[config.mk]
export PLATFORM = ihp-sg13g2
export DESIGN_NAME = ifetch_unit
export DESIGN_NICKNAME = d
export VERILOG_FILES = /design/src/rtl/ifetch_pkg.sv /design/src/rtl/ifetch_fifo.sv /design/src/rtl/ifetch_unit.sv
export SDC_FILE = /design/constraint.sdc
export NUM_CORES = 1
export LEC_CHECK = 0
export BUFFER_PORTS_ARGS = -buffer_cell sg13g2_buf_1
export CAP_MARGIN = 20
export CORE_ASPECT_RATIO = 0.8
export CORE_UTILIZATION = 64
export CTS_BUF_LIST = sg13g2_buf_8
export DETAILED_ROUTE_END_ITERATION = 16
export GPL_TIMING_DRIVEN = 1
export PLACE_DENSITY_LB_ADDON = 0.12
export SETUP_SLACK_MARGIN = 0.1
export SLEW_MARGIN = 20
export SYNTH_ARGS = -nofsm -noshare
export SYNTH_HDL_FRONTEND = slang
export SYNTH_SLANG_ARGS = --single-unit
[constraint.sdc]
create_clock -name clk -period 2.2 [get_ports clk]
set_input_delay 0.44 -clock clk [delete_from_list [all_inputs] [get_ports clk]]
set_output_delay 0.44 -clock clk [all_outputs]
set_load 0.005 [all_outputs]
[src/rtl/ifetch_pkg.sv]
// Purpose: shared constants, FSM encodings and the fetch entry layout for the instruction-fetch unit.
// Latency: n/a (declarations only).
// Backpressure: n/a.
package ifetch_pkg;

    // Value presented on instr_o when nothing is buffered (addi x0,x0,0).
    localparam logic [31:0] NOP_INSTR = 32'h0000_0013;

    // Fetch FSM encodings, kept as plain constants so older tools accept them.
    typedef logic [1:0] state_t;
    localparam state_t ST_BOOT = 2'd0;
    localparam state_t ST_RUN  = 2'd1;
    localparam state_t ST_HALT = 2'd2;

    // One prefetched instruction together with the address it came from.
    typedef struct packed {
        logic [31:0] pc;
        logic [31:0] instr;
    } fetch_entry_t;

endpackage

[src/rtl/ifetch_fifo.sv]
// Purpose: small synchronous FIFO with flush; head entry is visible combinationally.
// Latency: a push is visible at the head the cycle after it is written.
// Backpressure: none internally; the writer must keep occupancy within DEPTH.
module ifetch_fifo #(
    parameter int DEPTH = 4,
    parameter int W     = 64
) (
    input  logic                     clk,
    input  logic                     reset,
    input  logic                     push,
    input  logic [W-1:0]             push_dat,
    input  logic                     pop,
    input  logic                     flush,
    output logic [W-1:0]             head_dat,
    output logic [$clog2(DEPTH):0]   count
);
    localparam int AW = $clog2(DEPTH);
    localparam int CW = AW + 1;

    logic [W-1:0]  mem [DEPTH];
    logic [AW-1:0] wr_ptr;
    logic [AW-1:0] rd_ptr;
    logic          push_ok;
    logic          pop_ok;

    // Flush dominates both ports; popping an empty FIFO is ignored.
    assign push_ok  = push & ~flush;
    assign pop_ok   = pop & ~flush & (count != '0);
    assign head_dat = mem[rd_ptr];

    // Storage array; contents need no reset because count gates visibility.
    always_ff @(posedge clk) begin
        if (push_ok) begin
            mem[wr_ptr] <= push_dat;
        end
    end

    // Pointer and occupancy bookkeeping; flush empties the FIFO in one cycle.
    always_ff @(posedge clk) begin
        if (reset || flush) begin
            wr_ptr <= '0;
            rd_ptr <= '0;
            count  <= '0;
        end else begin
            if (push_ok) begin
                wr_ptr <= wr_ptr + AW'(1);
            end
            if (pop_ok) begin
                rd_ptr <= rd_ptr + AW'(1);
            end
            unique case ({push_ok, pop_ok})
                2'b10:   count <= count + CW'(1);
                2'b01:   count <= count - CW'(1);
                default: count <= count;
            endcase
        end
    end

endmodule

[src/rtl/ifetch_unit.sv]
// Purpose: sequential instruction fetch from a 1-cycle BRAM into a prefetch FIFO, with redirect/halt handling.
// Latency: request to decode-visible is 2 cycles; a redirect's target reaches valid_o 3 cycles after the redirect.
// Backpressure: ready_i stalls the FIFO head; issue stops once buffered + in-flight entries reach FIFO_DEPTH.
// Optional build macro IFETCH_MISALIGN_CHK_EN: flags misaligned redirect targets and parks the fetcher until the next redirect.
module ifetch_unit
    import ifetch_pkg::*;
#(
    parameter logic [31:0] RESET_PC   = 32'h0000_0000,
    parameter int          FIFO_DEPTH = 4
) (
    input  logic        clk,
    input  logic        reset,
    input  logic        redirect_i,
    input  logic [31:0] redirect_pc_i,
    input  logic        halt_i,
    output logic [31:0] imem_pc_o,
    output logic        imem_enb_o,
    input  logic [31:0] imem_instr_i,
    output logic [31:0] instr_o,
    output logic [31:0] pc_o,
    output logic        valid_o,
    input  logic        ready_i,
    output logic        misalign_o
);
    localparam int CW = $clog2(FIFO_DEPTH) + 1;
    localparam logic [CW:0] DEPTH_V = (CW+1)'(FIFO_DEPTH);

    state_t        state_q;
    state_t        state_d;
    logic [31:0]   fetch_pc_q;
    logic [31:0]   inflight_pc_q;
    logic          inflight_q;
    logic          issue;
    logic          push;
    logic          pop;
    logic          redir_live;
    logic          mis_redirect;
    logic          mis_hold;
    logic [CW-1:0] fifo_count;
    logic [CW:0]   occupancy;
    fetch_entry_t  push_entry;
    fetch_entry_t  head;

    // Slots already committed: buffered entries plus the response still on its way.
    assign occupancy  = {1'b0, fifo_count} + {{CW{1'b0}}, inflight_q};
    assign issue      = (state_q == ST_RUN) & ~redirect_i & (occupancy < DEPTH_V);
    assign imem_enb_o = issue;
    assign imem_pc_o  = fetch_pc_q;

    // A redirect kills the response landing this cycle; the BRAM output is
    // only meaningful in the cycle right after an issue.
    assign push       = inflight_q & ~redirect_i;
    assign push_entry = '{pc: inflight_pc_q, instr: imem_instr_i};
    assign pop        = valid_o & ready_i;
    assign redir_live = redirect_i & (state_q != ST_BOOT);

    ifetch_fifo #(
        .DEPTH (FIFO_DEPTH),
        .W     ($bits(fetch_entry_t))
    ) u_fifo (
        .clk      (clk),
        .reset    (reset),
        .push     (push),
        .push_dat (push_entry),
        .pop      (pop),
        .flush    (redirect_i),
        .head_dat (head),
        .count    (fifo_count)
    );

    assign valid_o = (fifo_count != '0);
    assign instr_o = valid_o ? head.instr : NOP_INSTR;
    assign pc_o    = valid_o ? head.pc    : 32'h0000_0000;

`ifdef IFETCH_MISALIGN_CHK_EN
    logic misalign_q;
    logic mis_hold_q;

    assign mis_redirect = redir_live & (redirect_pc_i[1:0] != 2'b00);
    assign mis_hold     = mis_hold_q;
    assign misalign_o   = misalign_q;

    // One-cycle misalign pulse, plus a sticky park flag cleared by the next accepted redirect.
    always_ff @(posedge clk) begin
        if (reset) begin
            misalign_q <= 1'b0;
            mis_hold_q <= 1'b0;
        end else begin
            misalign_q <= mis_redirect;
            if (redir_live) begin
                mis_hold_q <= mis_redirect;
            end
        end
    end
`else
    logic unused_pc_lsbs;

    // Low target bits are simply dropped when the check is compiled out.
    assign unused_pc_lsbs = ^redirect_pc_i[1:0];
    assign mis_redirect   = 1'b0;
    assign mis_hold       = 1'b0;
    assign misalign_o     = 1'b0;
`endif

    // Next-state logic: boot lasts one cycle, halt_i toggles RUN/HALT, redirects restart fetch.
    always_comb begin
        state_d = state_q;
        unique case (state_q)
            ST_BOOT: state_d = ST_RUN;
            ST_RUN:  if (halt_i) state_d = ST_HALT;
            ST_HALT: if (!halt_i && !mis_hold) state_d = ST_RUN;
            default: state_d = ST_BOOT;
        endcase
        if (redir_live) begin
            state_d = (halt_i || mis_redirect) ? ST_HALT : ST_RUN;
        end
    end

    // FSM state, fetch address and the single outstanding-request tracker.
    always_ff @(posedge clk) begin
        if (reset) begin
            state_q       <= ST_BOOT;
            fetch_pc_q    <= RESET_PC;
            inflight_q    <= 1'b0;
            inflight_pc_q <= 32'h0000_0000;
        end else begin
            state_q    <= state_d;
            inflight_q <= issue;
            if (issue) begin
                inflight_pc_q <= fetch_pc_q;
            end
            if (redirect_i) begin
                fetch_pc_q <= {redirect_pc_i[31:2], 2'b00};
            end else if (issue) begin
                fetch_pc_q <= fetch_pc_q + 32'd4;
            end
        end
    end

endmodule
==> results of run 1 <==
per-layer routing:
metal   part of all wire  up-vias  global-route usage
Metal1                 -     5097                   -
Metal2              0.54     4314               0.260
Metal3              0.44      150               0.171
Metal4             0.016        2                   0
Metal5           0.00028        -                   0
final timing paths:
kind | from | endpoint | slack (ps) | cells past startpoint
worst min-delay path | u_fifo.mem[2][35] | u_fifo.mem[2][35] | 320 | 1
worst min register to register | u_fifo.mem[2][35] | u_fifo.mem[2][35] | 320 | 1
worst max-delay path | register | pc_o[6] | 240 | 5
worst max register to register | imem_pc_o[3] | imem_pc_o[26] | 440 | 6
state kept, by name, summed over array words and instances (netlist names), named ones only:
register	cells
u_fifo.mem	248
imem_pc_o	30
inflight_pc_q	30
u_fifo.count	3
state_q	2
u_fifo.rd_ptr	2
u_fifo.wr_ptr	2
inflight_q	1
power breakdown:
part / internal [W] / switching [W] / total [W]
logic: 0.000345 / 0.000280 / 0.000626
registers: 0.00820 / 0.000116 / 0.00832
clock network: 0.00164 / 0.00136 / 0.00301
total: 0.0102 / 0.00176 / 0.0119
cell type report:
type,instances,area share
sequential,320,0.493
timing repair buffer,275,0.0667
inverter,13,0.00222
multi-input combinational,686,0.328
clock buffer,49,0.0363
tie,325,0.0742
worst max-delay path, cell delays in order, from the launching register on:
cell	delay, ps
dfrbpq_1	370
buf_8	180
buf_1	220
mux4_1	310
and2_1	90
buf_1	70
through the flow:
stage / power [W] / instances / area [µm²] / hold WS (ps)
floorplan: 0.00882 / 1441 / 29400 / 289
global placement: 0.00898 / 1619 / 30600 / 308
detailed placement: 0.00901 / 1619 / 30600 / 310
CTS: 0.0120 / 1668 / 31800 / 301
global route: 0.0122 / 1668 / 31800 / 297
finish: 0.0119 / 1668 / 31800 / 316
what timing repair did:
item | in CTS | in global routing
cloned | 0 | 0
resized for setup | 1 | 2
hold buffers | 0 | 0
setup buffers | 0 | 0
setup endpoints to repair | 40 | 14
cells by family after synthesis:
group	after synthesis
AO/OA/AOI/OAI	106
XOR/XNOR	8
buffers and inverters	110
flip-flops	320
multiplexers	322
other	2
AND/OR/NAND/NOR	250
cell usage in the layout, fill, tap and decap left out:
| cell | Yosys | routed |
|---|---|---|
| or2_1 | 6 | 6 |
| a22oi_1 | 22 | 22 |
| mux2_1 | 260 | 260 |
| xnor2_1 | 6 | 6 |
| nor3_2 | 0 | 1 |
| inv_1 | 13 | 13 |
| a21oi_1 | 62 | 62 |
| xor2_1 | 2 | 2 |
| tiehi | 1 | 320 |
| and2_1 | 73 | 73 |
| and3_1 | 9 | 9 |
| o21ai_1 | 16 | 16 |
| nand2_1 | 74 | 74 |
| nor2_1 | 28 | 28 |
| nand3_1 | 16 | 16 |
| mux4_1 | 62 | 62 |
| tielo | 1 | 5 |
| nand2b_1 | 7 | 7 |
| buf_8 | 4 | 53 |
| nor4_1 | 2 | 2 |
| or4_1 | 1 | 1 |
| a221oi_1 | 3 | 3 |
| dfrbpq_1 | 320 | 320 |
| buf_2 | 37 | 21 |
| a21o_1 | 3 | 3 |
| buf_4 | 1 | 3 |
| nor3_1 | 7 | 6 |
| nor4_2 | 1 | 1 |
| nor2b_1 | 11 | 11 |
| nand4_1 | 8 | 8 |
| and4_1 | 7 | 7 |
| buf_1 | 54 | 247 |
==> reports/metrics.cfg, run 1 <==
[route]
wl_um = 46800
vias = 9563
drc = 0
initialDrtViolationCount = 392
metal3_length_um = 20600
wl_metal2_um = 25400
wl_metal4_um = 756
wl_per_cell_um = 28.0
viasPerCell = 5.73
dr.pass1.iters = 5
ant_nets = 0

[yosys]
synth_top_area_cell = dfrbpq_1
synth-seq-area-share = 0.579
synth_cells = 1118
synth_top_area_frac = 0.579
netlist_area_um2 = 27100
synthMuxAreaShare = 0.262
synth_comb_area_leader = multiplexers
synth_commonest_cells = 320 x dfrbpq_1, 260 x mux2_1, 74 x nand2_1
synth.most_common_cell = dfrbpq_1
synthTopCellsByArea = dfrbpq_1 58%, mux2_1 17%, mux4_1 8.7%, and2_1 2.4%, a21oi_1 2.1%
synth_compound_area_frac = 0.0380
synth-xor-area-share = 0.00429
synth_ff_type = dfrbpq_1
yosysUniqueCellTypes = 32
synth-seq-cells = 320
yosys.area_share.simple = 0.0809
yosysWarningCount = 1
synth.avg_cell_area_um2 = 24.2

[global_routing]
grt_pass1_vias = 10400
track_usage = 0.106
grt_max_degree = 9
grt_pass1_wl_um = 73300
grt_overflow = 0
antenna_found_initial = 0

[layout]
final_util = 0.764
area_growth_pct = 17.5
nNetsFinal = 1739
final_layout_size_suffix_gt1_frac = 0.0474
seqCellArea_um2 = 15700
multi_input_area_um2 = 10400
fill_cells = 1619
antenna_cells = 0

[sta]
setup_ws_ps = 237
tightest_slew_ps = 504
maxSlewHeadroom = 0.799
finalClockSkew_ps = 9.43
timing.setup.tns_ps = 0
finalWorstPathRequiredPeriod_ps = 1960
hold_violations = 0
finalCritPeriodShare = 0.892
slew_violations = 0
finalSetupViolCount = 0
fmax_mhz = 509
rsz0062_at_grt = false
drv_fanout = 0

[placed_design]
gp_congestion = 0.500
numPortBuffers = 160
place_hpwl_um = 36300
dp_slack_ps = 274

[setup_path]
required_ps = 1760
crit_type = reg -> out
cp.arrival_ps = 1520
crit_fanout = 8
cp-end-kind = output pin
cp-start-kind = register

[cts]
cts-root-buf = buf_8
ctsLongestPathBuffers = 3
cts.sinks = 320
h-tree-depth = 3
clk_pin_slew_worst_paths_ps = 30
cts_buffers = 49
clk_latency_ps = 290
cts_tree = built

[power_and_ir_drop]
p_leak_nw = 804
power.density_nw_per_um2 = 376
worst_ir_drop_vdd_mv = 4.78

[floorplanning]
start_util = 0.650
io-pin-count = 168
fp.dieW_um = 265
num_rows = 48
die_h_um = 219
die_area_um2 = 58000
taps = 0
core_area_um2 = 41600

[flow_run]
cap_violations = 0

[hold_path]
holdCritPathClass = reg -> reg

[run_status]
outcome = finished, final reports clean

Power figures use the tool's default switching activity.
==> inputs of run 2 (changes only) <==
--- a/config.mk
+++ b/config.mk
@@ -8,7 +8,7 @@
 export BUFFER_PORTS_ARGS = -buffer_cell sg13g2_buf_1
 export CAP_MARGIN = 20
 export CORE_ASPECT_RATIO = 0.8
-export CORE_UTILIZATION = 64
+export CORE_UTILIZATION = 40
 export CTS_BUF_LIST = sg13g2_buf_8
 export DETAILED_ROUTE_END_ITERATION = 16
 export GPL_TIMING_DRIVEN = 1
==> reports/metrics.cfg, run 2 (synthesized netlist as in run 1, its figures left out) <==
[route]
vias = 9445  ; -1.2%
initialDrtViolationCount = 362  ; -7.7%
wl_um = 49900  ; +6.8%
dr.pass1.iters = 5  ; unchanged
ant_nets = 0  ; unchanged
wl_per_cell_um = 29.7  ; +6.0%
viasPerCell = 5.62  ; -1.9%
drc = 0  ; unchanged

[layout]
final_util = 0.476  ; -0.288
final_layout_size_suffix_gt1_frac = 0.0494  ; +0.00204
fill_cells = 3817  ; +140%
area_growth_pct = 17.9
top_register = u_fifo.mem
largest_reg_flops = 248  ; unchanged
antenna_cells = 0  ; unchanged
final_cell_mix = 320 x dfrbpq_1, 320 x tiehi, 260 x mux2_1
nNetsFinal = 1751  ; +0.69%
final_cell_area_um2 = 31900  ; +0.27%

[power_and_ir_drop]
finalPower_w = 0.0120  ; +0.57%
power.density_nw_per_um2 = 377  ; +0.30%
worst_ir_drop_vdd_mv = 5.65  ; +18%
p_leak_nw = 2340  ; +190%

[setup_path]
reg2reg_depth = 7  ; +1
worstPathCellList = buf_1 -> mux4_1 -> and2_1 -> buf_1
cp_top_family = buffers and inverters
cp-end-kind = output pin
crit_top_cell = buf_1
cp_num_buf_inv = 2  ; -1
cp-start-kind = register
crit_path_max_incr_delay_ps = 360  ; about the same
cp.depth = 4  ; -1
cp.arrival_ps = 1460  ; -60 ps
crit_fanout = 7  ; -1
crit_slowest_cell = buf_1
required_ps = 1760  ; about the same
crit_type = reg -> out

[sta]
rsz0062_at_grt = false
slew_violations = 0  ; unchanged
finalWorstPathRequiredPeriod_ps = 1900  ; -63.9 ps
finalCritPeriodShare = 0.863  ; -0.0290
timing.setup.tns_ps = 0  ; unchanged
maxSlewHeadroom = 0.810  ; +0.0109
hold_violations = 0  ; unchanged
finalSetupViolCount = 0  ; unchanged
drv_fanout = 0  ; unchanged
finalClockSkew_ps = 6.51  ; -2.92 ps
tightest_slew_ps = 476  ; -27.2 ps
fmax_mhz = 527  ; +3.4%

[global_routing]
grt_pass1_wl_um = 76800  ; +4.8%
antenna_found_initial = 0  ; unchanged
grt_overflow = 0  ; unchanged
track_usage = 0.0750  ; -0.0308
grt_max_degree = 9  ; unchanged
grt_pass1_vias = 10400  ; +0.14%

[flow_run]
cap_violations = 0  ; unchanged

[floorplanning]
core_area_um2 = 67000  ; +61%
fp.dieW_um = 326  ; +23%
io-pin-count = 168  ; unchanged
taps = 0  ; unchanged
num_rows = 61  ; +27%
die_area_um2 = 87200  ; +50%
die_h_um = 268  ; +22%
start_util = 0.404  ; -0.246

[run_status]
outcome = finished, final reports clean

[cts]
cts_tree = built
cts-root-buf = buf_8
cts_buffers = 49  ; unchanged
clk_pin_slew_worst_paths_ps = 30  ; about the same
clk_latency_ps = 290  ; about the same
cts_hold_buffers = 0  ; unchanged
cts.sinks = 320  ; unchanged
ctsLongestPathBuffers = 3  ; unchanged
h-tree-depth = 3  ; unchanged

[hold_path]
holdCritPathClass = reg -> reg
hold_depth = 1  ; unchanged

[placed_design]
numPortBuffers = 160  ; unchanged
dpl_cell_area_um2 = 30700  ; +0.31%
place_hpwl_um = 38100  ; +4.9%
gp_congestion = 0.490  ; -2.0%

[run 2: cell type report]
class / count / area, µm² / area share
clock buffer: 49 / 1160 / 0.0362
timing repair buffer: 287 / 2220 / 0.0695
tie: 325 / 2360 / 0.0740
multi-input combinational: 686 / 10400 / 0.327
sequential: 320 / 15700 / 0.492
inverter: 13 / 70.8 / 0.00222
[run 2: worst reg2reg max path: cells and delay by family (launching register included)]
family	cells	stage delay, ps
compound gates	1	70
mux	1	170
simple gates	3	640
buf+inv	2	360
flops	1	260
[run 2: routing by layer]
| metal | wire (µm) | track usage | part of all wire |
|---|---|---|---|
| Metal5 | 0 | 0 | 0 |
| Metal4 | 478 | 0 | 0.0096 |
| Metal3 | 23500 | 0.129 | 0.47 |
| Metal2 | 26000 | 0.175 | 0.52 |
[run 2: metrics by stage]
step,cells,hold slack (ps),setup slack [ps]
floorplan,1441,289,638
global placement,1631,308,420
detailed placement,1631,309,424
CTS,1680,292,164
global route,1680,294,141
finish,1680,316,301
[run 2: final timing paths]
kind | endpoint | slack, ps | from
setup / recovery | pc_o[19] | 300 | register
setup reg to reg | imem_pc_o[23] | 570 | imem_pc_o[5]
hold reg to reg | u_fifo.mem[1][9] | 320 | u_fifo.mem[1][9]
hold / removal | u_fifo.mem[1][9] | 320 | u_fifo.mem[1][9]
[run 2: timing repair]
action,4_1_cts,5_1_grt
endpoints found under the setup margin,0,1
setup buffers,0,0
resized for setup,0,1
[run 2: where the power goes]
part	internal, W	switching (W)
Combinational	0.000348	0.000287
Clock	0.00164	0.00143
Sequential	0.00820	0.000106
==> inputs of run 3 (changes only) <==
--- a/config.mk
+++ b/config.mk
@@ -11,7 +11,7 @@
 export CORE_UTILIZATION = 40
 export CTS_BUF_LIST = sg13g2_buf_8
 export DETAILED_ROUTE_END_ITERATION = 16
-export GPL_TIMING_DRIVEN = 1
+export GPL_TIMING_DRIVEN = 0
 export PLACE_DENSITY_LB_ADDON = 0.12
 export SETUP_SLACK_MARGIN = 0.1
 export SLEW_MARGIN = 20
==> reports/metrics.cfg, run 3 (synthesized netlist as in run 1, its figures left out) <==
[cts]
h-tree-depth = 3  ; unchanged
cts_hold_buffers = 0  ; unchanged
cts-root-buf = buf_8
clk_pin_slew_worst_paths_ps = 30  ; about the same
cts.sinks = 320  ; unchanged
ctsLongestPathBuffers = 3  ; unchanged
cts_buffers = 49  ; unchanged
clk_latency_ps = 300  ; about the same
cts_tree = built

[floorplanning]
taps = 0  ; unchanged
core_area_um2 = 67000  ; unchanged
io-pin-count = 168  ; unchanged
die_area_um2 = 87200  ; unchanged
start_util = 0.404  ; unchanged
fp.dieW_um = 326  ; unchanged
num_rows = 61  ; unchanged
die_h_um = 268  ; unchanged

[sta]
timing.setup.tns_ps = 0  ; unchanged
drv_fanout = 0  ; unchanged
rsz0062_at_grt = true
finalWorstPathRequiredPeriod_ps = 2000  ; +96.1 ps
slew_violations = 0  ; unchanged
fmax_mhz = 501  ; -4.8%
finalCritPeriodShare = 0.907  ; +0.0437
finalSetupViolCount = 0  ; unchanged
maxSlewHeadroom = 0.866  ; +0.0563
hold_ws_ps = 316  ; -0.0250 ps
finalClockSkew_ps = 10.3  ; +3.78 ps
tightest_slew_ps = 335  ; -141 ps
hold_violations = 0  ; unchanged

[layout]
area_growth_pct = 19.6
final_cell_mix = 320 x dfrbpq_1, 320 x tiehi, 264 x buf_1
nNetsFinal = 1791  ; +2.3%
stdcell_count = 1720  ; +2.4%
final_layout_size_suffix_gt1_frac = 0.0674  ; +0.0180
antenna_cells = 0  ; unchanged
top_register = u_fifo.mem
largest_reg_flops = 248  ; unchanged

[power_and_ir_drop]
worst_ir_drop_vdd_mv = 6.91  ; +22%
p_leak_nw = 2320  ; -0.75%
power.density_nw_per_um2 = 374  ; -0.84%

[setup_path]
required_ps = 1760  ; about the same
crit_fanout = 8  ; +1
crit_type = reg -> out
cp-start-kind = register
cp-end-kind = output pin
cp.arrival_ps = 1560  ; +100 ps

[flow_run]
cap_violations = 0  ; unchanged

[global_routing]
grt_most_used_layer = Metal2
antenna_found_initial = 0  ; unchanged
use_metal3 = 0.153  ; +0.0243
grt_pass1_wl_um = 84400  ; +9.9%
grt_max_degree = 9  ; unchanged
use_metal2 = 0.188  ; +0.0125
track_usage = 0.0848  ; +0.00979
grt_overflow = 0  ; unchanged
metal4_usage = 0.000830  ; +0.000830
grt_pass1_vias = 10800  ; +3.4%

[route]
wl_per_cell_um = 33.0  ; +11%
wl_metal2_um = 27700  ; +6.6%
initialDrtViolationCount = 363  ; +0.28%
drc = 0  ; unchanged
dr.pass1.iters = 4  ; -1
wl_um = 56700  ; +14%
metal3_length_um = 28400  ; +21%
viasPerCell = 5.68  ; +1.1%
vias = 9774  ; +3.5%
wl_metal4_um = 589  ; +23%
ant_nets = 0  ; unchanged

[placed_design]
gp_congestion = 0.494  ; +0.82%
numPortBuffers = 158  ; -1.3%
dp_cells = 1669  ; +2.3%
place_hpwl_um = 43000  ; +13%

[hold_path]
holdCritPathClass = reg -> reg

[run_status]
outcome = finished, final reports clean

## run 3: cell count changes in the layout (fill, tap and decap cells not counted), sizes merged
| cell | change |
|---|---|
| buf | +40 |
## run 3: cell type report
type,count,area [µm²]
fill,3776,34600
sequential,320,15700
multi-input combinational,686,10400
tie,325,2360
timing repair buffer,230,1760
clock buffer,49,1160
buffer,97,914
inverter,13,81.6
## run 3: routing by layer
layer / vias to the layer above / part of all wire
Metal1: 5201 / -
Metal2: 4485 / 0.49
Metal3: 88 / 0.50
Metal4: 0 / 0.010
Metal5: - / 0
## run 3: repair_timing
item,in CTS,in global routing
setup buffers,1,1
hold endpoints to repair,0,0
pin swaps,1,1
endpoints found under the setup margin,72,24
resized for setup,29,9
## run 3: metrics by stage
step	area (µm²)	setup slack, ps	utilization	power (W)
floorplan	29400	638	-	0.00882
global placement	30500	126	0.456	0.00902
detailed placement	31100	-419	0.464	0.00905
CTS	32300	69.4	0.483	0.0121
global route	32400	85.5	0.483	0.0124
finish	32400	205	0.483	0.0121
## run 3: where the power goes
| part | switching, W | internal (W) |
|---|---|---|
| logic | 0.000306 | 0.000367 |
| registers | 0.000108 | 0.00820 |
| clock network | 0.00147 | 0.00164 |
| total | 0.00188 | 0.0102 |
## run 3: worst paths after layout
| path | from | endpoint | slack [ps] | cells past startpoint |
|---|---|---|---|---|
| max | inflight_q | imem_enb_o | 200 | 13 |
| min | u_fifo.mem[3][28] | u_fifo.mem[3][28] | 320 | 1 |
| max reg2reg | imem_pc_o[4] | imem_pc_o[19] | 340 | 9 |
| min reg2reg | u_fifo.mem[3][28] | u_fifo.mem[3][28] | 320 | 1 |
## run 3: worst max-delay path: stages, from the launching register on
cell and delay, ps:
dfrbpq_1 170, buf_2 70, buf_4 110, nand3_1 90, nand3_1 70, buf_2 100
inv_4 50, buf_8 80, buf_8 80, buf_8 80, buf_8 90, buf_2 90
buf_4 90, buf_2 90
